### config.mk
export PLATFORM = asap7
export DESIGN_NAME = hazard_scoreboard
export DESIGN_NICKNAME = d
export VERILOG_FILES = /design/src/rtl/hazard_scoreboard.sv
export SDC_FILE = /design/constraint.sdc
export NUM_CORES = 1
export LEC_CHECK = 0
export ABC_CLOCK_PERIOD_IN_PS = 310
export BUFFER_PORTS_ARGS = -buffer_cell BUFx4_ASAP7_75t_R
export CAP_MARGIN = 20
export CORE_MARGIN = 2.5
export CORE_UTILIZATION = 58
export CORNER = BC
export DETAILED_ROUTE_END_ITERATION = 8
export PLACE_DENSITY_LB_ADDON = 0.08
export SLEW_MARGIN = 20
export SYNTH_ARGS = -nofsm -noshare
export SYNTH_HDL_FRONTEND = slang
export SYNTH_SLANG_ARGS = --single-unit
### constraint.sdc
# times in ps, capacitances in fF
create_clock -name CLK -period 310 [get_ports CLK]
set_input_delay 15.5 -clock CLK [delete_from_list [all_inputs] [get_ports CLK]]
set_output_delay 15.5 -clock CLK [all_outputs]
set_load 2 [all_outputs]
### src/rtl/hazard_scoreboard.sv
// Hazard unit for the 5-stage pipeline: forwarding, load-use and branch-flush logic
// plus an in-order scoreboard that tracks outstanding mul/div (MCU) results.
module hazard_scoreboard #(
  parameter int unsigned REG_AW = 5,
  parameter int unsigned DEPTH  = 4
) (
  input  logic                      CLK,
  input  logic                      RESETn,
  input  logic [REG_AW-1:0]         rs1D,
  input  logic [REG_AW-1:0]         rs2D,
  input  logic [REG_AW-1:0]         rdD,
  input  logic                      RegWriteD,
  input  logic                      mcuD,
  input  logic [REG_AW-1:0]         rs1E,
  input  logic [REG_AW-1:0]         rs2E,
  input  logic [REG_AW-1:0]         rdE,
  input  logic                      MemtoRegE,
  input  logic                      mcu_startE,
  input  logic [REG_AW-1:0]         rdM,
  input  logic [REG_AW-1:0]         rdW,
  input  logic                      RegWriteM,
  input  logic                      RegWriteW,
  input  logic [1:0]                PCSrcE,
  input  logic                      mcu_done,
  output logic [1:0]                ForwardAE,
  output logic [1:0]                ForwardBE,
  output logic                      StallF,
  output logic                      StallD,
  output logic                      FlushD,
  output logic                      FlushE,
  output logic [REG_AW-1:0]         mcu_rd,
  output logic                      mcu_busy,
  output logic                      sb_full,
  output logic [(1<<REG_AW)-1:0]    pending,
  output logic                      err
);

  localparam int unsigned NREG  = 1 << REG_AW;
  localparam int unsigned PTR_W = $clog2(DEPTH);
  localparam int unsigned CNT_W = $clog2(DEPTH + 1);

  logic [REG_AW-1:0] fifo [DEPTH];
  logic [PTR_W-1:0]  wrPtr, rdPtr, wrPtrNext, rdPtrNext;
  logic [CNT_W-1:0]  count, cntNext;
  logic [NREG-1:0]   pendingNext;
  logic [NREG-1:0]   busyVec;
  logic              errQ, errNext;
  logic              doneAcc, startAcc, isEmpty, isFull;
  logic              lwStall, sbStall, fullStall, taken, hz;
  logic              unusedPcSrc;

  assign unusedPcSrc = PCSrcE[1];

  // M-stage result has priority over W-stage; x0 is never forwarded.
  function automatic logic [1:0] fwdSel(
    input logic [REG_AW-1:0] rs,
    input logic [REG_AW-1:0] rdMi,
    input logic              wrM,
    input logic [REG_AW-1:0] rdWi,
    input logic              wrW
  );
    logic [1:0] sel;
    sel = 2'b00;
    if (wrM && (rdMi != '0) && (rs == rdMi))      sel = 2'b10;
    else if (wrW && (rdWi != '0) && (rs == rdWi)) sel = 2'b01;
    return sel;
  endfunction

  assign ForwardAE = fwdSel(rs1E, rdM, RegWriteM, rdW, RegWriteW);
  assign ForwardBE = fwdSel(rs2E, rdM, RegWriteM, rdW, RegWriteW);

  assign isEmpty  = (count == '0);
  assign isFull   = (count == CNT_W'(DEPTH));
  assign doneAcc  = mcu_done & ~isEmpty;
  // A same-cycle completion frees the slot before the new op is pushed.
  assign startAcc = mcu_startE & (~isFull | doneAcc);

  // Scoreboard next state: pop before push, set of pending wins over clear.
  always_comb begin
    cntNext     = count;
    wrPtrNext   = wrPtr;
    rdPtrNext   = rdPtr;
    pendingNext = pending;
    errNext     = errQ;
    if (doneAcc) begin
      cntNext             = cntNext - CNT_W'(1);
      rdPtrNext           = rdPtr + PTR_W'(1);
      pendingNext[mcu_rd] = 1'b0;
    end
    if (startAcc) begin
      cntNext   = cntNext + CNT_W'(1);
      wrPtrNext = wrPtr + PTR_W'(1);
      if (rdE != '0) pendingNext[rdE] = 1'b1;
    end
    if ((mcu_done && isEmpty) || (mcu_startE && isFull && !mcu_done)) errNext = 1'b1;
  end

  always_ff @(posedge CLK or negedge RESETn) begin
    if (!RESETn) begin
      count   <= '0;
      wrPtr   <= '0;
      rdPtr   <= '0;
      pending <= '0;
      errQ    <= 1'b0;
    end else begin
      count   <= cntNext;
      wrPtr   <= wrPtrNext;
      rdPtr   <= rdPtrNext;
      pending <= pendingNext;
      errQ    <= errNext;
    end
  end

  always_ff @(posedge CLK or negedge RESETn) begin
    if (!RESETn) begin
      for (int unsigned i = 0; i < DEPTH; i++) fifo[i] <= '0;
    end else if (startAcc) begin
      fifo[wrPtr] <= rdE;
    end
  end

  assign mcu_rd   = fifo[rdPtr];
  assign mcu_busy = ~isEmpty;
  assign sb_full  = isFull;
  assign err      = errQ;

  // A register is busy while pending or while its producer issues this cycle.
  always_comb begin
    busyVec = pending;
    if (mcu_startE) busyVec[rdE] = 1'b1;
    busyVec[0] = 1'b0;
  end

  // Stall/flush resolution; a taken transfer cancels every Decode stall.
  always_comb begin
    lwStall   = MemtoRegE && (rdE != '0) && ((rs1D == rdE) || (rs2D == rdE));
    sbStall   = busyVec[rs1D] || busyVec[rs2D] || (RegWriteD && busyVec[rdD]);
    fullStall = mcuD && (cntNext == CNT_W'(DEPTH));
    taken     = PCSrcE[0];
    hz        = (lwStall || sbStall || fullStall) && !taken;
    StallF    = hz;
    StallD    = hz;
    FlushD    = taken;
    FlushE    = hz || taken;
  end

endmodule

* Word level (Yosys, flattened, before mapping)
Cells that the tools add are included.
** Cells by class
- Bitwise logic cells :: 11
- Shift-type cells :: 0
- Add/sub/neg operators :: 4
- Equal/unequal tests :: 8
- Div/mod/pow operators :: 0
- Muxes and demuxes :: 26
- Multipliers :: 0
- Reduce and logical (&&, ||, !) cells :: 30
- Order comparisons :: 10
** Operators with widths (number)
- 32-bit 2-to-1 mux :: 4
- 32-bit OR :: 2
- 32-bit AND :: 1
- 32-bit NOT :: 1
- 5-bit == test :: 6
- 5-bit by 6-bit < comparator with 1-bit output (second input constant) :: 5
- 20-bit bitwise mux :: 1
- 1-bit logical AND :: 17
- 1-bit binary-select mux with 5-bit select :: 3
- 5-bit 2-to-1 mux :: 3
- 5-bit nonzero test :: 3
- 5-bit binary-select mux with 2-bit select :: 1
- 1-bit demux with 5-bit select :: 2
- 5-bit demux with 2-bit select :: 1
- 5-bit by 1-bit greater-or-equal comparator with 1-bit output (second input constant) :: 2
- 1-bit logical OR :: 7
- 1-bit 2-to-1 mux :: 7
- 3-bit == test (second input constant) :: 2
- 3-bit greater-or-equal comparator (second input constant) :: 2
- 3-bit 2-to-1 mux :: 2
- 2-bit NOT with 3-bit output :: 2
- 2-bit by 1-bit adder with 2-bit output (second input constant) :: 2
- 2-bit 2-to-1 mux :: 2
- 3-bit by 1-bit adder with 3-bit output (second input constant) :: 1
- 7 further kinds :: 10
** Storage, ports and cells
- Bits of input ports :: 51
- Output and inout bits :: 48
- Flip-flop bits (word level) :: 60
- Memory bits (writable) :: 0
- Bits in read-only memories :: 0
- Memories :: 0
- Bits in latches :: 0

* Logic depth before layout (Yosys ltp)
Gate-level depths: netlist of run 1.
- Depth in word-level cells :: 14
- Depth in mapped cells :: 11

* Least setup slack after synthesis of run 1
Ideal clock, no wire load.
- Kind :: reg2out
- Start point :: register count[2]
- End point :: output StallF
- Stages on the path, launching flop included :: 11
- Setup slack :: 51.8 ps
- Required time :: 294.5 ps
- Buffers on the path :: 2
- Arrival time :: 242.7 ps
- Path through :: DFFASRHQNx1 OR2x2 OR4x1 OA211x2 BUFx6f AND2x4 AO32x1 AO31x2 OR4x1 OA21x2 BUFx2
** On the way
- Cells in the longest elaborated chain, start to end :: 10
- Elaborated cells between the ends (all ways) :: 15
** Ends and longest elaborated chain
- from (decl) :: RTL line 44 : logic [CNT_W-1:0] count, cntNext;
- from (signal assigned) :: RTL line 106 : count <= cntNext;
- branches (longest 5 deep; another with 3-bit by 1-bit subtractor with 3-bit output)
- 3-bit 2-to-1 mux * :: RTL line 90 : if (startAcc) begin
- net cntNext[2] :: RTL line 44
- 3-bit == test * :: RTL line 138 : fullStall = mcuD && (cntNext == CNT_W'(DEPTH));
- 1-bit logical AND * :: RTL line 138
- 1-bit logical OR * :: RTL line 140 : hz = (lwStall || sbStall || fullStall) && !taken;
- 1-bit logical AND * :: RTL line 140
- to (decl) :: RTL line 27 : output logic StallF,
Mark *: on every way through the listed nets, which the timed path passes.

* Worst setup path after layout of run 1
- Start point :: register count[1]
- End point :: output FlushE
** On the way
- Cells in the longest elaborated chain, start to end :: 11
- Elaborated cells between the ends (all ways) :: 16
** Ends and longest elaborated chain
- branches (longest 5 deep; another with 3-bit by 1-bit subtractor with 3-bit output)
- 3-bit 2-to-1 mux * :: RTL line 90
- 3-bit == test * :: RTL line 138
- 1-bit logical AND * :: RTL line 138
- 1-bit logical OR * :: RTL line 140
- 1-bit logical AND * :: RTL line 140
- 1-bit logical OR * :: RTL line 144 : FlushE = hz || taken;
- to (decl) :: RTL line 30 : output logic FlushE,
Mark *: on every way between the ends.

==> results.json, run 1 <==
{
  "tightest_slew_ps": 117,
  "finalCriticalPeriod_ps": 313,
  "rrSetupSlack_ps": 44,
  "ys.warnings.count": 1,
  "r2r_cells": 8,
  "hpwl_um": 1740,
  "wl_m4_um": 374,
  "syn_inst": 646,
  "grt_pass1_vias": 6126,
  "wl_per_cell_um": 2.52,
  "ctsHtreeMaxLevel": 3,
  "gr-total-overflow": 0,
  "ios": 99,
  "chipHeight_um": 16.6,
  "nFillCells": 687,
  "hold_path_class": "primary input to asynchronous set/reset pin",
  "hold_violations": 4,
  "io_buffers": 97,
  "rr_startpoint": "rdPtr[0]$_DFFE_PN0P_",
  "ctsLongestPathBuffers": 2,
  "hold_ws_ps": -1.55,
  "drv_cap": 0,
  "design_area_sq_um": 93.7,
  "synth_top_area_cell": "DFFASRHQNx1",
  "drt-m2-wl_um": 745,
  "clk_latency_ps": 47,
  "synthAdderAreaFrac": 0,
  "r2r_end": "pending[19]$_DFF_PN0_",
  "synth_cell_type_count": 40,
  "setup_slack_ps": -2.99,
  "arrival_ps": 297,
  "design.core.area_sq_um": 131,
  "fp.dieArea_sq_um": 277,
  "outcome": "finished with violations",
  "highest_layer": "M6",
  "drv_slew": 0,
  "cts_root_buf": "BUFx4",
  "routed_via_density": 7.93,
  "ant_nets": 0,
  "endpoint": "FlushE",
  "num_rows": 42,
  "routabilityCongestion": 0.686,
  "path_class": "flip-flop to primary output",
  "clkTransAtPathRegs_ps": 16,
  "cp-startpoint": "count[1]$_DFF_PN0_",
  "fmax_mhz": 3190,
  "ys.flop_type": "DFFASRHQNx1",
  "start_util": 0.599,
  "post-place-ws_ps": 36.3,
  "end_kind": "primary output",
  "startpoint_type": "flip-flop",
  "grt_util_all_layers": 0.0929,
  "die_w_um": 16.6,
  "synth_area_leaders": "DFFASRHQNx1 (29%), AO21x1 (9.0%), OA211x2 (5.8%), XNOR2x2 (4.7%), AND3x1 (4.6%)",
  "routed_wl_um": 2210,
  "total_power_w": 0.00228,
  "drive_gt1_frac": 0.366,
  "min_period_over_period": 1.01,
  "rsz0062_at_grt": "true",
  "setup_violations": 3,
  "synth-simple-area-share": 0.252,
  "firstDrtPassIters": 4,
  "cp_data_required_time_ps": 295,
  "yosysSeqAreaShare": 0.290,
  "ys_ff_latch": 60,
  "slew_headroom": 0.635,
  "critPathMaxFanout": 4,
  "synth_compound_area_frac": 0.305,
  "cts_tree": "done",
  "drc": 0,
  "synth-xor-area-share": 0.0613,
  "power.leakage_nw": 53.4,
  "vias": 6946,
  "final_util": 0.715,
  "async_reset_ff_frac": 1.00,
  "syn_area_per_cell_sq_um": 0.122,
  "violations": "hold timing, setup timing",
  "skew_ps": 3.19,
  "irDropWorstVdd_mv": 10.4,
  "yosysTopAreaCellShare": 0.290,
  "grt_pass1_wl_um": 3330,
  "dr_wl_m3_um": 1010,
  "cts_sinks": 60,
  "numCtsBuffers": 9,
  "power_density_mw_per_mm2": 24300,
  "synth_comb_area_leader": "compound AO/OA/AOI/OAI gates",
  "placed_area_sq_um": 90.1,
  "n_antenna_cell": 0,
  "grt_max_degree": 48,
  "area_growth_pct": 19.3,
  "nNetsFinal": 838,
  "synth_common_cells": "AO21x1 (81), INVx1 (81), DFFASRHQNx1 (60), AND3x1 (41)",
  "syn_area_sq_um": 78.5,
  "drt_iter0_drc": 265
}
## how the worst min path moves through the flow
stage | depth (start not counted) | startpoint | slack [ps] | to
after global routing | 2 | rdE[4] | 0.6 | fifo[19]$_DFFE_PN0P_
after floorplan | 0 | RESETn | -1 | count[0]$_DFF_PN0_
after detailed placement | 1 | RESETn | 36 | fifo[5]$_DFFE_PN0P_
after CTS | 3 | mcu_startE | 0.04 | count[1]$_DFF_PN0_
after global placement | 1 | RESETn | 35 | fifo[1]$_DFFE_PN0P_
final | 3 | RESETn | -2 | fifo[17]$_DFFE_PN0P_
## layout by cell type, fill, tap and decap left out, types with 28 or more instances in the layout
cell type,instances
AND2x2,29
AND3x1,40
AO21x1,80
BUFx4,105
DFFASRHQNx1,60
INVx1,79
NOR2x1,39
OA211x2,39
OA21x2,32
OR3x1,28
TIEHIx1,60
## sequential cells by signal, summed over array words and instances, names as in the netlist
| signal | count |
|---|---|
| wrPtr | 2 |
| pending | 32 |
| count | 3 |
| err | 1 |
| fifo | 20 |
| rdPtr | 2 |
## critical path, stage by stage, from the launching register on
cell	delay, ps
DFFASRHQNx1	52
BUFx3	20
OR4x1	25
OA211x2	28
AND2x4	15
AO32x1	24
AO31x2	17
OR4x1	28
OR3x2	25
BUFx6f	13
## layer usage
layer  up-vias  global-route usage
M1        2486                   -
M3         694               0.175
M5           2              0.0256
M6           0                   0
M7           -                   0
M4          72              0.0430
M2        3692               0.210
## layout make-up
cell class                 count  area, sq um  area share
multi-input combinational    459         48.7       0.520
timing repair buffer         112         11.2       0.120
tie                           60         2.62      0.0280
clock inverter                 3        0.277     0.00296
sequential                    60         22.7       0.243
tap                           84         2.45      0.0261
clock buffer                  13         1.79      0.0191
inverter                      85         3.83      0.0409
## cell families after synthesis
logic type	after synthesis
buffers and inverters	126
and+or+nand+nor	213
xor gates and xnor gates	30
other	1
AOI/OAI and AO/OA	216
DFF	60
## repair_timing
action | 4_1_cts | 5_1_grt
pin swaps | 10 | 1
setup endpoints to repair | 3 | 3
hold buffers | 4 | 2
setup buffers | 8 | 0
hold endpoints to repair | 61 | 2
gates resized for setup | 7 | 1
cloned | 0 | 0
## where the power goes
group          total (W)  internal [W]  leakage (nW)  switching [W]
clock           0.000273      0.000155          1.73       0.000118
combinational    0.00136      0.000698          44.6       0.000658
sequential      0.000647      0.000492          7.15       0.000156
## stage by stage
stage                     setup TNS, ps  cells
after global routing              -27.9    876
after CTS                         -10.8    874
after floorplan                       0    705
after global placement                0    846
after detailed placement              0    846
final                             -8.48    876
(Power assumes the default switching activity.)
==> inputs of run 2 (changes only) <==
Settings changed: CELL_PAD_IN_SITES_DETAIL_PLACEMENT set to 0, CELL_PAD_IN_SITES_GLOBAL_PLACEMENT set to 2, CORE_UTILIZATION 58 to 37.
==> results.json, run 2 (synthesized netlist as in run 1, its figures left out) <==
{
  "ctsLongestPathBuffers": 2,
  "layout_commonest_cell": "BUFx4",
  "cp-startpoint": "count[1]$_DFF_PN0_",
  "outcome": "finished with violations",
  "crit_chain": "BUFx3, OR4x1, OA211x2, AND2x4, AO32x1, AO31x2, OR4x1, OR3x2, BUFx6f",
  "crit_buf_inv": 2,
  "crit_path_top_delay_cell": "DFFASRHQNx1",
  "setup_violations": 3,
  "rr_startpoint": "rdPtr[1]$_DFFE_PN0P_",
  "r2r_end": "pending[22]$_DFF_PN0_",
  "hold_ws_ps": 10.8,
  "start_util": 0.378,
  "power.leakage_nw": 53.3,
  "rrSetupSlack_ps": 54,
  "layout_common_cells": "BUFx4 (105), INVx1 (81), AO21x1 (80)",
  "nFillCells": 1150,
  "routabilityCongestion": 0.589,
  "largest_reg_flops": 32,
  "reg.largest.list": "pending (32), fifo (20), count (3)",
  "path_class": "flip-flop to primary output",
  "hold_path_class": "primary input to flip-flop",
  "cp_data_required_time_ps": 295,
  "cpLargestDelayFamily": "simple AND/OR/NAND/NOR gates",
  "power_density_mw_per_mm2": 23900,
  "min_period_over_period": 1.02,
  "end_kind": "primary output",
  "clk_latency_ps": 50,
  "io_buffers": 97,
  "startpoint_type": "flip-flop",
  "tightest_slew_ps": 152,
  "routed_via_density": 7.44,
  "vias": 6705,
  "final.setup.tns_ps": -20.2,
  "post-place-ws_ps": 31.2,
  "design.core.area_sq_um": 208,
  "arrival_ps": 301,
  "violations": "setup timing",
  "fp.dieArea_sq_um": 383,
  "fmax_mhz": 3150,
  "irDropWorstVdd_mv": 4.76,
  "wl_per_cell_um": 2.80,
  "ctsHtreeMaxLevel": 3,
  "top_register": "pending",
  "clkTransAtPathRegs_ps": 20,
  "cp.depth": 9,
  "drv_slew": 0,
  "hold_violations": 0,
  "chipHeight_um": 19.6,
  "finalCriticalPeriod_ps": 317,
  "routed_wl_um": 2520,
  "cpMostUsedCell": "OR4x1",
  "ios": 99,
  "cts_sinks": 60,
  "nNetsFinal": 841,
  "area_growth_pct": 20.3,
  "rsz0062_at_grt": "true",
  "n_antenna_cell": 0,
  "cts_tree": "done",
  "drive_gt1_frac": 0.366,
  "slew_headroom": 0.525,
  "grt_max_degree": 48,
  "firstDrtPassIters": 4,
  "final_util": 0.455,
  "die_w_um": 19.6,
  "drt_iter0_drc": 159,
  "num_rows": 53,
  "critPathMaxFanout": 5,
  "cpPeakStageDelay_ps": 54,
  "drc": 0,
  "skew_ps": 4.93,
  "numCtsBuffers": 9,
  "grt_util_all_layers": 0.0767,
  "grt_pass1_wl_um": 3670,
  "drv_cap": 0,
  "cts_root_buf": "BUFx4",
  "ant_nets": 0,
  "hpwl_um": 1990,
  "total_power_w": 0.00226,
  "gr-total-overflow": 0,
  "endpoint": "FlushE",
  "r2r_cells": 7,
  "setup_slack_ps": -6.98,
  "grt_pass1_vias": 6050
}
run 2: cell count changes in the layout (fill, tap and decap cells not counted), moves of 2 or more:
cell   change
BUFx2      +4
BUFx3      -2
INVx1      +2
INVx2      -2
run 2: through the flow:
| step | cells | cell area [sq um] |
|---|---|---|
| 2_1_floorplan | 705 | 81.1 |
| 6_report | 901 | 94.5 |
| 5_1_grt | 901 | 94.5 |
| 4_1_cts | 900 | 94.4 |
| 3_3_place_gp | 870 | 91.0 |
| 3_5_place_dp | 870 | 91.0 |
run 2: final cells by class:
class                           instances  area (sq um)  area share
Inverter                               85          3.81      0.0403
Timing Repair Buffer                  115          11.5       0.122
Multi-Input combinational cell        459          48.7       0.515
Sequential cell                        60          22.7       0.241
Tie cell                               60          2.62      0.0278
Tap cell                              106          3.09      0.0327
Clock buffer                           11          1.39      0.0147
Clock inverter                          5         0.685     0.00725
run 2: per-layer routing:
layer	wire length [um]	vias up	global-route usage
M1	-	2492	-
M2	1040	3717	0.180
M3	1100	422	0.139
M4	274	74	0.0334
M5	103	0	0.0225
M6	0	0	0
M7	0	-	0
run 2: worst min-delay path, delay by kind of cell:
family / cells / cell delay [ps]
compound gates: 1 / 20
buf+inv: 2 / 37
run 2: what timing repair did:
action	4_1_cts	5_1_grt
endpoints found under the hold margin	62	1
gates resized for setup	5	0
pin swaps	7	0
setup endpoints to repair	3	3
setup buffers	5	0
hold buffers	9	1
run 2: how the worst min path moves through the flow:
stage / slack (ps) / start / end / cells after the start
6_report: 11 / rdE[1] / fifo[16]$_DFFE_PN0P_ / 3
5_1_grt: 9 / rdE[1] / fifo[16]$_DFFE_PN0P_ / 3
4_1_cts: 6 / RESETn / fifo[14]$_DFFE_PN0P_ / 3
3_5_place_dp: 39 / RESETn / pending[30]$_DFF_PN0_ / 1
3_3_place_gp: 39 / RESETn / fifo[19]$_DFFE_PN0P_ / 1
2_1_floorplan: -1 / RESETn / count[0]$_DFF_PN0_ / 0
run 2: power breakdown:
group / internal, W / leakage, nW / switching, W / total, W
clock network: 0.000124 / 1.51 / 0.000129 / 0.000253
logic: 0.000697 / 44.6 / 0.000664 / 0.00136
registers: 0.000491 / 7.15 / 0.000155 / 0.000647
==> inputs of run 3 (changes only) <==
Settings changed: REMOVE_ABC_BUFFERS set to 1.
==> results.json, run 3 (synthesized netlist as in run 1, its figures left out) <==
{
  "ant_nets": 0,
  "nFillCells": 1164,
  "wl_m4_um": 263,
  "area_growth_pct": 20.6,
  "routabilityCongestion": 0.605,
  "total_power_w": 0.00228,
  "top_register": "pending",
  "grt_util_all_layers": 0.0778,
  "cpMostUsedCell": "OR4x1",
  "skew_ps": 3.82,
  "io_buffers": 97,
  "wl_per_cell_um": 2.82,
  "drt_iter0_drc": 146,
  "startpoint_type": "flip-flop",
  "setup_slack_ps": -4.03,
  "ctsLongestPathBuffers": 2,
  "layout_common_cells": "BUFx4 (105), INVx1 (81), AO21x1 (80)",
  "cts_root_buf": "BUFx4",
  "ios": 99,
  "drv_slew": 0,
  "critPathMaxFanout": 4,
  "pwr-share-clk": 0.114,
  "p_int_w": 0.00134,
  "violations": "setup timing",
  "power_density_mw_per_mm2": 24000,
  "multi_input_area_sq_um": 48.7,
  "tightest_slew_ps": 130,
  "hold_depth": 2,
  "r2r_cells": 8,
  "hpwl_um": 1990,
  "crit_path_top_delay_cell": "DFFASRHQNx1",
  "start_util": 0.378,
  "finalNonFillerCells": 904,
  "cts_sinks": 60,
  "clkTransAtPathRegs_ps": 18,
  "combPwrFrac": 0.602,
  "grt_pass1_vias": 6180,
  "grt_pass1_wl_um": 3690,
  "vias": 6778,
  "design.core.area_sq_um": 208,
  "cpPeakStageDelay_ps": 54,
  "p_sw_w": 0.000937,
  "routed_via_density": 7.50,
  "fp.dieArea_sq_um": 383,
  "rsz0062_at_grt": "true",
  "hold_path_class": "primary input to flip-flop",
  "setup_violations": 3,
  "reg.largest.list": "pending (32), fifo (20), count (3)",
  "gr-total-overflow": 0,
  "grt_max_degree": 57,
  "clk_latency_ps": 48,
  "end_kind": "primary output",
  "crit_buf_inv": 1,
  "routed_wl_um": 2550,
  "cp_data_required_time_ps": 295,
  "num_rows": 53,
  "firstDrtPassIters": 4,
  "outcome": "finished with violations",
  "nNetsFinal": 844,
  "ctsHtreeMaxLevel": 3,
  "drc": 0,
  "n_antenna_cell": 0,
  "chipHeight_um": 19.6,
  "largest_reg_flops": 32,
  "drive_gt1_frac": 0.370,
  "cts_tree": "done",
  "layout_commonest_cell": "BUFx4",
  "path_class": "flip-flop to primary output",
  "regArea_sq_um": 22.7,
  "drv_cap": 0,
  "p_seq_frac": 0.284,
  "min_period_over_period": 1.01,
  "hold_violations": 0,
  "die_w_um": 19.6,
  "cp.depth": 9,
  "fmax_mhz": 3180,
  "slew_headroom": 0.593,
  "dp_cells": 872,
  "irDropWorstVdd_mv": 6.60,
  "dr_wl_m3_um": 1240,
  "switching_share": 0.411,
  "finalCriticalPeriod_ps": 314,
  "numCtsBuffers": 9,
  "arrival_ps": 299,
  "power.leakage_nw": 53.7,
  "cpLargestDelayFamily": "simple AND/OR/NAND/NOR gates",
  "crit_chain": "OR2x2, OR4x1, OA211x2, AND2x4, AO32x1, AO31x2, OR4x1, OR3x2, BUFx6f",
  "drt-m2-wl_um": 948
}
## run 3: power by group through the flow
stage | clock (W) | sequential (W) | combinational (W)
after floorplan | 0 | 0.000638 | 0.000946
after global placement | 0 | 0.000654 | 0.00132
after detailed placement | 0 | 0.000656 | 0.00132
after CTS | 0.000264 | 0.000645 | 0.00137
after global routing | 0.000274 | 0.000654 | 0.00143
final | 0.000260 | 0.000647 | 0.00137
## run 3: final cells by class
cell class,count,area share
timing repair buffer,118,0.124
tie,60,0.0277
clock buffer,12,0.0171
clock inverter,4,0.00354
inverter,85,0.0402
sequential,60,0.240
tap,106,0.0326
multi-input combinational,459,0.514
## run 3: repair_timing
action                                 4_1_cts  5_1_grt
setup endpoints to repair                    3        3
pin swaps                                   11        4
hold buffers                                 6        2
endpoints found under the hold margin       62        3
resized for setup                            7        0
setup buffers                                7        1
## run 3: layer usage
| metal | global-route usage | vias up | share of wire |
|---|---|---|---|
| M1 | - | 2498 | - |
| M2 | 0.165 | 3751 | 0.37 |
| M3 | 0.159 | 463 | 0.49 |
| M4 | 0.0324 | 66 | 0.10 |
| M5 | 0.0219 | 0 | 0.037 |
| M6 | 0 | 0 | 0 |
| M7 | 0 | - | 0 |
## run 3: final timing paths
kind                                              end                 start  slack [ps]
worst max register to register  pending[23]$_DFF_PN0_  rdPtr[0]$_DFFE_PN0P_          57
worst max-delay path                           FlushE    count[2]$_DFF_PN0_          -4
min in group asynchronous        wrPtr[1]$_DFFE_PN0P_                RESETn          11
worst min-delay path              fifo[0]$_DFFE_PN0P_                rdE[0]           7
worst min register to register   pending[0]$_DFF_PN0_  pending[0]$_DFF_PN0_          47
max in group asynchronous       pending[23]$_DFF_PN0_                RESETn         258
## run 3: metrics by stage
stage          TNS (ps)   util  hold WS, ps  worst slack, ps  instance area, sq um
6_report          -10.6  0.456         6.66            -4.03                  94.7
3_5_place_dp          0  0.439         35.4             30.4                  91.2
4_1_cts           -15.2  0.455         1.17            -5.10                  94.5
5_1_grt           -35.3  0.456         2.76            -12.2                  94.7
2_1_floorplan         0      -        -1.40             58.7                  77.7
3_3_place_gp          0  0.439         34.0             30.6                  91.2
